## src/rtl/inst_fetch.sv

```systemverilog
// Instruction fetch front end: PC generation, single-outstanding imem handshake,
// local JAL resolution, branch/JALR redirects and NOP bubble insertion toward decode.
module inst_fetch #(
  parameter logic [63:0] RESET_PC = 64'h0,
  parameter logic [31:0] NOP_INST = 32'h00000013
) (
  input  logic        CLK,
  input  logic        reset,
  input  logic        stall,
  input  logic        branch_taken,
  input  logic [63:0] branch_target,
  input  logic        jalr_valid,
  input  logic [63:0] jalr_target,
  output logic        imem_req,
  output logic [63:0] imem_addr,
  input  logic [31:0] imem_rdata,
  input  logic        imem_rvalid,
  output logic [31:0] inst,
  output logic [63:0] PC_o,
  output logic        misalign
);

  typedef enum logic [1:0] {S_BOOT, S_WAIT, S_HOLD, S_DROP} state_t;

  localparam logic [63:0] ALIGN_MASK = ~64'h3;
  localparam logic [6:0]  OP_JAL     = 7'b1101111;

  state_t      r_state, w_state_n;
  logic [63:0] r_fetch_pc, w_fetch_n;   // address of the outstanding (or next) request
  logic        r_req, w_req_n;
  logic [63:0] r_addr, w_addr_n;
  logic [31:0] r_inst, w_inst_n;
  logic [63:0] r_pc, w_pc_n;
  logic [31:0] r_hold_inst, w_hold_inst_n;
  logic [63:0] r_hold_pc, w_hold_pc_n;
  logic        r_misalign, w_misalign_n;

  logic        w_redir;
  logic [63:0] w_tgt_raw, w_tgt;
  logic [63:0] w_jal_imm, w_next_pc;

  assign w_redir   = branch_taken | jalr_valid;
  assign w_tgt_raw = branch_taken ? branch_target : jalr_target;
  assign w_tgt     = w_tgt_raw & ALIGN_MASK;

  assign w_jal_imm = {{43{imem_rdata[31]}}, imem_rdata[31], imem_rdata[19:12],
                      imem_rdata[20], imem_rdata[30:21], 1'b0};
  assign w_next_pc = ((imem_rdata[6:0] == OP_JAL) ? (r_fetch_pc + w_jal_imm)
                                                  : (r_fetch_pc + 64'd4)) & ALIGN_MASK;

  always_ff @(posedge CLK or posedge reset) begin
    if (reset) begin
      r_state     <= S_BOOT;
      r_fetch_pc  <= RESET_PC & ALIGN_MASK;
      r_req       <= 1'b0;
      r_addr      <= RESET_PC & ALIGN_MASK;
      r_inst      <= NOP_INST;
      r_pc        <= RESET_PC;
      r_hold_inst <= NOP_INST;
      r_hold_pc   <= RESET_PC;
      r_misalign  <= 1'b0;
    end else begin
      r_state     <= w_state_n;
      r_fetch_pc  <= w_fetch_n;
      r_req       <= w_req_n;
      r_addr      <= w_addr_n;
      r_inst      <= w_inst_n;
      r_pc        <= w_pc_n;
      r_hold_inst <= w_hold_inst_n;
      r_hold_pc   <= w_hold_pc_n;
      r_misalign  <= w_misalign_n;
    end
  end

  always_comb begin
    w_state_n     = r_state;
    w_fetch_n     = r_fetch_pc;
    w_req_n       = 1'b0;
    w_addr_n      = r_addr;
    w_inst_n      = r_inst;
    w_pc_n        = r_pc;
    w_hold_inst_n = r_hold_inst;
    w_hold_pc_n   = r_hold_pc;
    w_misalign_n  = r_misalign | (w_redir && (w_tgt_raw[1:0] != 2'b00));

    if (w_redir) begin
      // Redirect beats stall; a response landing this same cycle is discarded.
      w_inst_n  = NOP_INST;
      w_fetch_n = w_tgt;
      if ((r_state == S_WAIT || r_state == S_DROP) && !imem_rvalid) begin
        w_state_n = S_DROP;
      end else begin
        w_req_n   = 1'b1;
        w_addr_n  = w_tgt;
        w_state_n = S_WAIT;
      end
    end else begin
      case (r_state)
        S_BOOT: begin
          w_req_n   = 1'b1;
          w_addr_n  = r_fetch_pc;
          w_state_n = S_WAIT;
        end
        S_WAIT: begin
          if (imem_rvalid) begin
            w_fetch_n = w_next_pc;
            if (!stall) begin
              w_inst_n = imem_rdata;
              w_pc_n   = r_fetch_pc;
              w_req_n  = 1'b1;
              w_addr_n = w_next_pc;
            end else begin
              w_hold_inst_n = imem_rdata;
              w_hold_pc_n   = r_fetch_pc;
              w_state_n     = S_HOLD;
            end
          end else if (!stall) begin
            w_inst_n = NOP_INST;
          end
        end
        S_HOLD: begin
          if (!stall) begin
            w_inst_n  = r_hold_inst;
            w_pc_n    = r_hold_pc;
            w_req_n   = 1'b1;
            w_addr_n  = r_fetch_pc;
            w_state_n = S_WAIT;
          end
        end
        S_DROP: begin
          w_inst_n = NOP_INST;
          if (imem_rvalid) begin
            w_req_n   = 1'b1;
            w_addr_n  = r_fetch_pc;
            w_state_n = S_WAIT;
          end
        end
        default: w_state_n = S_BOOT;
      endcase
    end
  end

  assign imem_req  = r_req;
  assign imem_addr = r_addr;
  assign inst      = r_inst;
  assign PC_o      = r_pc;
  assign misalign  = r_misalign;

endmodule

```

## config.mk

```make
export PLATFORM = ihp-sg13g2
export DESIGN_NAME = inst_fetch
export DESIGN_NICKNAME = d
export VERILOG_FILES = /design/src/rtl/inst_fetch.sv
export SDC_FILE = /design/constraint.sdc
export NUM_CORES = 1
export LEC_CHECK = 0
export BUFFER_PORTS_ARGS = -buffer_cell sg13g2_buf_2
export CORE_MARGIN = 18
export CORE_UTILIZATION = 59
export DETAILED_ROUTE_END_ITERATION = 10
export PLACE_DENSITY = 0.91
export SLEW_MARGIN = 15
export SYNTH_ARGS = -nofsm -noshare
export SYNTH_HDL_FRONTEND = slang
export SYNTH_SLANG_ARGS = --single-unit
```

## constraint.sdc

```tcl
create_clock -name CLK -period 8.8 [get_ports CLK]
set_clock_uncertainty 0.05 [all_clocks]
set_input_delay 1.76 -clock CLK [delete_from_list [all_inputs] [get_ports CLK]]
set_output_delay 1.76 -clock CLK [all_outputs]
set_load 0.02 [all_outputs]
```

# --- Yosys cells after proc, flatten, opt, wreduce, memory -nomap -nowiden ---
# Cells that the tools add are included.
totals:
  output_inout_bits: 162
  reg_bits: 324
  in_bits: 166
  elab_cells: 77
op_classes:
  add_sub_neg: 2
  mux: 34
  reduce_logical: 16
  n_bitwise: 3
  eq_ne: 13
ops:
  columns: ["operator", "n"]
  rows:
  - ["$mux 64", 13]
  - ["$pmux 64 s4", 1]
  - ["$mux 32", 5]
  - ["$pmux 64 s2", 1]
  - ["$pmux 32 s3", 1]
  - ["$add 64x3->64 const B", 1]
  - ["$add 64x64->64", 1]
  - ["$ne 3x3->1 const B", 5]
  - ["$mux 2", 6]
  - ["$reduce_and 5->1", 2]
  - ["$ne 2x2->1 const B", 4]
  - ["$pmux 2 s4", 1]
  - ["$reduce_and 4->1", 2]
  - ["$reduce_bool 2->1", 4]
  - ["$eq 7x7->1 const B", 1]
  - ["$mux 1", 5]
  - ["$eq 2x2->1 const B", 2]
  - ["$pmux 1 s4", 1]
  - ["$reduce_bool 4->1", 1]
  - ["$reduce_and 3->1", 1]
  - ["$eq 2x1->1 const B", 1]
  - ["$logic_and 1x1->1", 2]
  - ["$logic_not 2->1", 1]
  - ["$or 1x1->1", 2]
  - ["other kinds (4)", 4]

# --- Logic depth before layout (Yosys ltp) ---
# Gate-level depths: netlist (run 1).
depth:
  ltp_word: 6
  depth_mapped: 17
  ltp_nobuf: 11

# --- Worst setup path after synthesis (run 1) ---
# OpenSTA, ideal clock, no wires.
synth_path:
  path_type: "input to register"
  from: "in imem_rdata[4]"
  to: "reg r_addr[51] (netlist: imem_addr[51])"
  slack_ns: 5.085
  setup_time_ns: 0.127
  cell_stages: 16
  path_buffers: 5
  t_required_ns: 8.623
  arrival_ns: 3.538
  path_cell_list: "nand3b_1 -> buf_2 -> buf_8 -> nor4_2 -> buf_8 -> nand3_1 -> a221oi_1 -> and3_2 -> a221oi_1 -> buf_4 -> nand3b_1 -> buf_4 -> mux2_2 -> or3_1 -> a21o_1 -> a22oi_1"
synth_between:
  elab_chain_cells: 6
synth_rtl:
  columns: ["item", "line_no", "text"]
  rows:
  - ["from (decl)", "16", "input logic [31:0] imem_rdata,"]
  - ["$eq 7x7->1", "48", "assign w_next_pc = ((imem_rdata[6:0] == OP_JAL) ? (r_fetch_pc + w_jal_imm)"]
  - ["$mux 64", "48", null]
  - ["$mux 64", "107", "if (!stall) begin"]
  - ["$mux 64", "105", "if (imem_rvalid) begin"]
  - ["$pmux 64 s4", "98", "case (r_state)"]
  - ["$mux 64", "86", "if (w_redir) begin"]
  - ["to (signal assigned)", "56", "r_addr <= RESET_PC & ALIGN_MASK;"]
  - ["to (signal assigned)", "66", "r_addr <= w_addr_n;"]
  - ["to (decl)", "31", "logic [63:0] r_addr, w_addr_n;"]
# Every way passes these cells. The select of a mux whose other input is x is not followed.
# A chain may end at the register's enable or synchronous reset.

# --- Worst setup path in the final report (run 1) ---
layout_path:
  from: "in imem_rdata[4]"
  to: "reg r_fetch_pc[58]"
layout_between:
  elab_chain_cells: 5
layout_rtl:
  columns: ["item", "line_no", "text"]
  rows:
  - ["$eq 7x7->1", "48", null]
  - ["$mux 64", "48", null]
  - ["$mux 64", "105", null]
  - ["$mux 64", "98", null]
  - ["$mux 64", "86", null]
  - ["to (signal assigned)", "54", "r_fetch_pc <= RESET_PC & ALIGN_MASK;"]
  - ["to (signal assigned)", "64", "r_fetch_pc <= w_fetch_n;"]
  - ["to (decl)", "29", "logic [63:0] r_fetch_pc, w_fetch_n;"]
# Every way passes these cells. The select of a mux whose other input is x is not followed.

==> out/metrics.cfg, run 1 <==
[cts]
cts_sinks = 316
clk_pin_slew_ns = 0.03
cts.path.max_buffers = 3
root_buffer = buf_8
cts_resized = 0
cts.htree.levels = 3
cts_setup_buffers = 0
cts_made_buffers = 49
holdBufCountCts = 0
cts_tree = done
clkLatencyLatePin_ns = 0.32

[logic_synthesis]
synth.avg_cell_area_um2 = 14.42
synth-warning-count = 1
syn_inst = 2565
ys_seq_elements = 316
syn_area_um2 = 36990
synth_cell_types = 36
yosysSeqAreaShare = 0.4186
synth_ff_type = dfrbpq_1

[die]
n_tap_cell = 0
die_h_um = 286.4
core_um2 = 61440
fp.dieArea_um2 = 82010
rows = 65
start_util = 0.6019
die_w_um = 286.4
boundaryPins = 328

[pwr]
p_leak_nw = 1518
vdd_drop_max_v = 0.003843
pwr_density_cell_nw_per_um2 = 102.4

[grt]
grtUsageTotal = 0.1571
overflow = 0
grt_pass1_wl_um = 151100
grt_max_degree = 9
grt_antenna_before_repair = 0
grt_pass1_vias = 20880

[cells_and_area]
n_antenna_cell = 0
final_cell_mix = buf_2, dfrbpq_1, buf_1, o21ai_1, a21oi_1
multi_input_area_um2 = 18510
drive_gt1_frac = 0.1320
design_area_um2 = 41710
fin_util = 0.6788
final_common_cell = buf_2
nFillCells = 2852
seqCellArea_um2 = 15480
final_nets = 3106
area_growth_pct = 12.77

[sta]
holdWs_ns = 0.2339
drv_fanout = 0
post-route-period-util = 0.5290
maxSlewViolCount = 0
setup_tns_ns = 0
max-slew-margin-rel = 0.7441
timing.fmax_mhz = 214.8
hold_viol_final = 0
worst_pin_slew_ns = 0.6415
setup_violations = 0
rsz0062_at_grt = false
layout_setup_ws_ns = 4.144
min_period_ns = 4.656

[setup_path]
cpMaxStageDelayCell = nor3_1
cp-start-kind = input port
slowest_delay_ns = 0.49
cp_max_fo = 8
r2r_cells = 11
worst-setup-path-type = in -> reg
crit_arrival_ns = 4.77
crit_chain = buf_2, nand3b_1, buf_1, nor4_2, buf_1, buf_1, buf_1, nand4_1, a21o_1, nor3_1, nor4_1, a21oi_1, mux2_1, a221oi_1
required_ns = 8.92
path_common_cell = buf_1
crit_path_end_kind = flop

[detailed_routing]
drc = 0
wirelength_um = 102200
drt_iter0_drc = 2008
ant_nets = 0
drt_pass1_iterations = 7
wl_metal4_um = 9731
route.layer.metal2.wl_um = 43830
dr_total_vias = 21790
detail_route.wl_per_cell_um = 34.77
vias_per_cell = 7.414
wl_metal3_um = 47680

[min_path]
hold_depth = 2
holdCritPathClass = reg -> reg

[placed_design]
io_buffers = 323
dp_hpwl_um = 81540
place_congestion = 0.5864
placed_area_um2 = 39670
place_ws_ns = 3.969

[flow_run]
cap_viol_max_count = 0

[run_status]
status = completed

[cell usage after synthesis, types with 9 or more instances]
master      n  area, um2
a21oi_1   251       2277
o21ai_1   261       2368
dfrbpq_1  316      15480
or2_1      25      226.8
xnor2_1    59      856.4
a22oi_1   127       1378
buf_4      14      203.2
buf_1     258       1872
nand2_1   227       1647
nand3_1    71      644.1
xor2_1     17      246.8
nand2b_1   26      235.9
inv_1      85      462.7
a21o_1     80       1016
and2_1     64      580.6
buf_2      37      335.7
nand4_1    51      555.2
or3_1       9      114.3
nand3b_1   13      165.1
nor2_1    243       1764
nor4_1     28      304.8
or4_1      19      275.8
and3_1     22      279.4
mux2_1     85       1542
nor2b_1    18      163.3
nor3_1     78      707.6
a221oi_1   52      754.8
[path summary, 6_finish.rpt]
check,startpoint,to,slack [ns]
worst max-delay path,imem_rdata[4],r_fetch_pc[58]$_DFFE_PP0P_,4.14
worst min-delay path,r_hold_pc[60]$_DFFE_PP0P_,r_hold_pc[60]$_DFFE_PP0P_,0.23
max in group asynchronous,reset,imem_addr[24]$_DFFE_PP0P_,5.14
worst min register to register,r_hold_pc[60]$_DFFE_PP0P_,r_hold_pc[60]$_DFFE_PP0P_,0.23
worst max register to register,r_fetch_pc[2]$_DFFE_PP0P_,imem_addr[51]$_DFFE_PP0P_,5.86
min in group asynchronous,reset,r_hold_inst[29]$_DFFE_PP0P_,1.81
[through the flow]
stage / std cells / total power, mW
after global placement: 2889 / 3.062
after CTS: 2939 / 4.248
after detailed placement: 2889 / 3.100
after global routing: 2939 / 4.389
after floorplan: 2568 / 2.838
final: 2939 / 4.270
[logic make-up (layout without fill, tap and decap cells)]
family / count (synthesis) / count (layout) / share of synthesized area
DFF: 316 / 316 / 0.4186
other: 1 / 4 / 0.0001962
AOI/OAI and AO/OA: 773 / 773 / 0.2115
xor gates and xnor gates: 76 / 76 / 0.02983
muxes: 87 / 87 / 0.04278
buffers and inverters: 399 / 770 / 0.08090
and+or+nand+nor: 913 / 913 / 0.2162
[area by class of cell]
class	instances	share of cell area
flip-flops and latches	316	0.3711
clock buffers	49	0.04859
tie cells	4	0.0006960
repair buffers	635	0.1245
multi-input cells	1849	0.4437
inverters	85	0.01109
clock inverters	1	0.0002610
[sequential cells by signal, summed over array words and instances (netlist names)]
signal	flops
PC_o	62
imem_addr	62
r_fetch_pc	62
r_hold_pc	62
inst	32
r_hold_inst	32
r_state	2
imem_req	1
misalign	1
[worst max-delay path, delay by kind of cell]
family	cells	cell delay (ns)
simple gates	5	1.41
buf+inv	5	0.96
compound gates	3	0.42
mux	1	0.20
[report_power, final]
group / internal (mW) / switching, mW
clock network: 0.734 / 0.422
logic: 0.264 / 0.456
registers: 2.27 / 0.122
[layer usage]
layer,up-vias,GRT usage,share of wire
Metal5,-,0.001731,0.0092
Metal4,95,0.01693,0.095
Metal3,1632,0.2661,0.47
Metal2,10110,0.3530,0.43
Metal1,9958,-,-
Power figures use the tool's default switching activity.
==> run 2: changes to the inputs <==
Settings changed: CORE_UTILIZATION 59 to 53, PLACE_DENSITY 0.91 to 0.87.
Clock period 8.8 ns to 4.06 ns, I/O delays scaled along.
==> out/metrics.cfg, run 2 (synthesis gave the netlist of run 1 again) <==
[placed_design]
place_congestion = 0.5912  ; +0.82%
dp_hpwl_um = 83850  ; +2.8%
placed_area_um2 = 39840  ; +0.41%
place_ws_ns = 0.3316  ; -3.637 ns
dp.cells = 2910  ; +0.73%
io_buffers = 323  ; unchanged

[pwr]
p_int_mw = 7.087  ; +120%
vdd_drop_max_v = 0.004722  ; +23%
pwr_density_cell_nw_per_um2 = 220.7  ; +120%
pwr-share-clk = 0.271  ; about the same
p_leak_nw = 1940  ; +28%
finalPower_mw = 9.241  ; +120%
p_sw_frac = 0.2329  ; -0.001363
seq_power_share = 0.561  ; about the same
p_comb_frac = 0.168  ; about the same
power_switching_mw = 2.152  ; +120%

[cts]
cts_sinks = 316  ; unchanged
clkLatencyLatePin_ns = 0.32  ; about the same
cts.path.max_buffers = 3  ; unchanged
cts_tree = done
clk_pin_slew_ns = 0.03  ; about the same
root_buffer = buf_8
cts_setup_buffers = 0  ; unchanged
cts.htree.levels = 3  ; unchanged
cts_resized = 0  ; unchanged
cts_made_buffers = 49  ; unchanged
holdBufCountCts = 0  ; unchanged

[sta]
post-route-period-util = 0.8801
rsz0062_at_grt = false
min_period_ns = 3.573
drv_fanout = 0  ; unchanged
hold_viol_final = 0  ; unchanged
maxSlewViolCount = 0  ; unchanged
timing.fmax_mhz = 279.9
layout_setup_ws_ns = 0.4870  ; -3.657 ns
setup_tns_ns = 0  ; unchanged
worst_pin_slew_ns = 0.4521  ; -0.1894 ns
setup_violations = 0  ; unchanged
max-slew-margin-rel = 0.8197  ; +0.07555
holdWs_ns = 0.2348  ; +0.0008510 ns

[flow_run]
cap_viol_max_count = 0  ; unchanged

[detailed_routing]
ant_nets = 0  ; unchanged
drc = 0  ; unchanged
route.layer.metal2.wl_um = 43980  ; +0.35%
dr_total_vias = 21840  ; +0.23%
wl_metal4_um = 10220  ; +5.0%
wl_metal3_um = 48320  ; +1.3%
drt_pass1_iterations = 5  ; -2
vias_per_cell = 7.379  ; -0.48%
detail_route.wl_per_cell_um = 34.94  ; +0.48%
drt_iter0_drc = 2130  ; +6.1%
wirelength_um = 103400  ; +1.2%

[setup_path]
r2r_start = r_fetch_pc[16]$_DFFE_PP0P_
required_ns = 4.20  ; -4.72 ns
cp_max_fo = 7  ; -1
worst-setup-path-type = in -> reg
crit_arrival_ns = 3.71  ; -1.06 ns
cp-start-kind = input port
r2r_cells = 13  ; +2
crit_path_end_kind = flop
crit-reg2reg-capture = imem_addr[51]$_DFFE_PP0P_
rrSetupSlack_ns = 1.29  ; -4.57 ns

[die]
die_w_um = 300.2  ; +4.8%
fp.dieArea_um2 = 90100  ; +9.9%
start_util = 0.5381  ; -0.06382
n_tap_cell = 0  ; unchanged
die_h_um = 300.2  ; +4.8%
boundaryPins = 328  ; unchanged
rows = 69  ; +6.2%
core_um2 = 68730  ; +12%

[run_status]
status = completed

[min_path]
worstHoldStart = r_hold_pc[61]$_DFFE_PP0P_
hold_depth = 2  ; unchanged
whs_endpoint = r_hold_pc[61]$_DFFE_PP0P_
holdCritPathClass = reg -> reg

[cells_and_area]
area_growth_pct = 13.21
n_antenna_cell = 0  ; unchanged
fin_util = 0.6092  ; -0.06962
final_nets = 3127  ; +0.68%
final_cell_mix = buf_1, buf_2, dfrbpq_1, o21ai_1, a21oi_1
final_common_cell = buf_1
drive_gt1_frac = 0.1318  ; -0.0002609
final_cells = 2960  ; +0.71%
design_area_um2 = 41870  ; +0.39%

[grt]
grt_pass1_wl_um = 153000  ; +1.3%
overflow = 0  ; unchanged
grtUsageTotal = 0.1445  ; -0.01255
grt_max_degree = 9  ; unchanged
grt_antenna_before_repair = 0  ; unchanged
grt_pass1_vias = 20730  ; -0.73%

-- run 2: cell count changes in the layout (fill, tap and decap cells not counted) --
cell   change
inv_1      -1
buf_1     +20
buf_4      +1
inv_2      +1
-- run 2: critical path: stages --
cell and delay [ns]:
buf_2 0.08, nand3b_1 0.37, nor3_2 0.33, buf_1 0.24
buf_1 0.21, o21ai_1 0.10, a221oi_1 0.18, and3_2 0.19
a221oi_1 0.20, nand3b_1 0.41, mux2_2 0.26, or3_1 0.14
a21o_1 0.12, a22oi_1 0.07
-- run 2: how the worst max path moves through the flow --
| stage | start | end | cells past startpoint |
|---|---|---|---|
| global route | imem_rdata[4] | imem_addr[51]$_DFFE_PP0P_ | 14 |
| CTS | imem_rdata[4] | imem_addr[51]$_DFFE_PP0P_ | 14 |
| floorplan | reset | PC_o[10]$_DFFE_PP0P_ | 1 |
| global placement | imem_rdata[4] | imem_addr[51]$_DFFE_PP0P_ | 14 |
| detailed placement | imem_rdata[4] | imem_addr[51]$_DFFE_PP0P_ | 14 |
| finish | imem_rdata[4] | imem_addr[51]$_DFFE_PP0P_ | 14 |
-- run 2: routing by layer --
layer,global-route usage,part of all wire
Metal3,0.2455,0.47
Metal2,0.3256,0.43
Metal5,0.0001529,0.0086
Metal4,0.01575,0.099
-- run 2: area by class of cell --
| class | count | area [um2] |
|---|---|---|
| clock buffers | 49 | 2027 |
| clock inverters | 1 | 10.89 |
| fillers | 3545 | 26860 |
| inverters | 85 | 464.5 |
| multi-input cells | 1849 | 18510 |
| flip-flops and latches | 316 | 15480 |
| tie cells | 4 | 29.03 |
| repair buffers | 656 | 5354 |
-- run 2: power groups by stage --
stage                     logic (mW)  registers [mW]  clock network (mW)
after floorplan                0.825            5.28                   0
after global placement          1.47            5.17                   0
after detailed placement        1.52            5.20                   0
after CTS                       1.54            5.18                2.49
after global routing            1.69            5.23                2.61
final                           1.56            5.18                2.50
==> run 3: changes to the inputs <==
Settings changed: GPL_TIMING_DRIVEN set to 0, PLACE_DENSITY 0.87 to 0.79.
==> out/metrics.cfg, run 3 (synthesis gave the netlist of run 1 again) <==
[run_status]
status = completed

[sta]
drv_fanout = 0  ; unchanged
rsz0062_at_grt = false
hold_viol_final = 0  ; unchanged
setup_violations = 0  ; unchanged
timing.fmax_mhz = 252.7  ; -9.7%
min_period_ns = 3.957  ; +0.3845 ns
layout_setup_ws_ns = 0.1025  ; -0.3845 ns
maxSlewViolCount = 0  ; unchanged
post-route-period-util = 0.9748  ; +0.09470
max-slew-margin-rel = 0.8410  ; +0.02132
worst_pin_slew_ns = 0.3986  ; -0.05346 ns

[setup_path]
crit_arrival_ns = 4.09  ; +0.38 ns
rrSetupSlack_ns = 1.27  ; -0.02 ns
cp_max_fo = 8  ; +1
crit_path_end_kind = flop
r2r_start = r_fetch_pc[15]$_DFFE_PP0P_
r2r_cells = 16  ; +3
crit_start = imem_rdata[4]
worst-setup-path-type = in -> reg
crit_end = imem_addr[39]$_DFFE_PP0P_
cpMaxStageDelayCell = mux2_1
path_common_cell = buf_1
crit_chain = buf_2, nand3b_1, buf_2, buf_8, buf_1, or4_1, buf_2, buf_4, buf_1, buf_4, buf_1, buf_4, buf_2, buf_8, buf_1, buf_1, buf_2, buf_1, buf_1, mux2_1, nand2_1, xor2_1, o21ai_1
slowest_delay_ns = 0.22  ; -0.19 ns
worstSetupPathDepth = 23  ; +9
required_ns = 4.19  ; about the same
cp_num_buf_inv = 17  ; +14
crit-reg2reg-capture = r_fetch_pc[58]$_DFFE_PP0P_
cp-start-kind = input port
critPathTopFamily = buffers and inverters

[placed_design]
place_congestion = 0.5924  ; +0.20%
placed_area_um2 = 41680  ; +4.6%
io_buffers = 308  ; -4.6%
place_ws_ns = -0.2030  ; -0.5346 ns
dp_hpwl_um = 101900  ; +22%

[cts]
cts_resized = 0  ; unchanged
cts_sinks = 316  ; unchanged
holdBufCountCts = 0  ; unchanged
clk_pin_slew_ns = 0.03  ; about the same
cts_tree = done
cts.htree.levels = 3  ; unchanged
cts_made_buffers = 49  ; unchanged
root_buffer = buf_8
clkLatencyLatePin_ns = 0.33  ; about the same
cts_setup_buffers = 0  ; unchanged
cts.path.max_buffers = 3  ; unchanged

[pwr]
pwr_density_cell_nw_per_um2 = 215.1  ; -2.5%
vdd_drop_max_v = 0.004047  ; -14%
p_leak_nw = 1809  ; -6.8%
finalPower_mw = 9.407  ; +1.8%

[detailed_routing]
ant_nets = 0  ; unchanged
wirelength_um = 124400  ; +20%
drt_iter0_drc = 2491  ; +17%
vias_per_cell = 7.348  ; -0.42%
drt_pass1_iterations = 5  ; unchanged
dr_total_vias = 23400  ; +7.2%
drc = 0  ; unchanged
detail_route.wl_per_cell_um = 39.04  ; +12%

[cells_and_area]
nFillCells = 3594  ; +1.4%
area_growth_pct = 18.22
design_area_um2 = 43730  ; +4.4%
final_cell_mix = buf_1, buf_2, dfrbpq_1, o21ai_1, a21oi_1
n_antenna_cell = 0  ; unchanged
final_common_cell = buf_1
drive_gt1_frac = 0.1356  ; +0.003879
final_nets = 3352  ; +7.2%
fin_util = 0.6362  ; +0.02695

[grt]
grtUsageTotal = 0.1755  ; +0.03091
grt_util_metal4 = 0.03250  ; +0.01675
grt_use_metal3 = 0.2961  ; +0.05067
grt_antenna_before_repair = 0  ; unchanged
grt_pass1_vias = 22530  ; +8.7%
grt_max_degree = 9  ; unchanged
grt_util_metal2 = 0.3745  ; +0.04891
overflow = 0  ; unchanged
grt-busiest-layer = Metal2
grt_pass1_wl_um = 178000  ; +16%

[die]
rows = 69  ; unchanged
start_util = 0.5381  ; unchanged
fp.dieArea_um2 = 90100  ; unchanged
boundaryPins = 328  ; unchanged
die_w_um = 300.2  ; unchanged
core_um2 = 68730  ; unchanged
n_tap_cell = 0  ; unchanged
die_h_um = 300.2  ; unchanged

[min_path]
holdCritPathClass = reg -> reg
worstHoldStart = r_hold_inst[15]$_DFFE_PP0P_

[flow_run]
cap_viol_max_count = 0  ; unchanged

[run 3: routing by layer]
layer	vias up	routed length, um
Metal1	10460	-
Metal4	267	14320
Metal3	1857	57210
Metal5	-	3072
Metal2	10820	49750
[run 3: layout make-up]
class | count | area, um2 | area share
Clock buffer | 49 | 2027 | 0.04635
Buffer | 314 | 2529 | 0.05784
Timing Repair Buffer | 567 | 4678 | 0.1070
Clock inverter | 1 | 10.89 | 0.0002490
Tie cell | 4 | 29.03 | 0.0006639
Multi-Input combinational cell | 1849 | 18510 | 0.4233
Sequential cell | 316 | 15480 | 0.3540
Inverter | 85 | 464.5 | 0.01062
[run 3: through the flow]
step           std cells  setup TNS [ns]  hold slack (ns)
6_report            3185               0           0.2341
5_1_grt             3185               0           0.2469
4_1_cts             3185               0           0.2336
3_5_place_dp        3135          -2.122           0.2264
3_3_place_gp        2876         -258.50           0.2217
2_1_floorplan       2568               0           0.2133
[run 3: report_power, final]
group	total [mW]	internal, mW	switching [mW]
logic	1.76	0.623	1.14
clock network	2.54	1.59	0.942
registers	5.11	4.92	0.190
[run 3: worst min path at each step]
stage / to / cells past startpoint
6_report: r_hold_inst[15]$_DFFE_PP0P_ / 2
5_1_grt: r_hold_pc[7]$_DFFE_PP0P_ / 2
4_1_cts: r_hold_pc[24]$_DFFE_PP0P_ / 2
3_5_place_dp: r_hold_pc[24]$_DFFE_PP0P_ / 2
3_3_place_gp: r_hold_pc[33]$_DFFE_PP0P_ / 2
2_1_floorplan: r_hold_pc[11]$_DFFE_PP0P_ / 2
[run 3: worst register-to-register path: stages (launching register included)]
cell	delay (ns)
dfrbpq_1	0.16
buf_1	0.12
buf_2	0.12
buf_1	0.16
inv_1	0.22
nand4_1	0.17
a21o_1	0.14
a22oi_1	0.07
buf_1	0.14
a221oi_1	0.11
a21o_1	0.19
nor3_1	0.16
buf_4	0.17
nor4_1	0.05
a21oi_1	0.24
mux2_1	0.23
a221oi_1	0.12
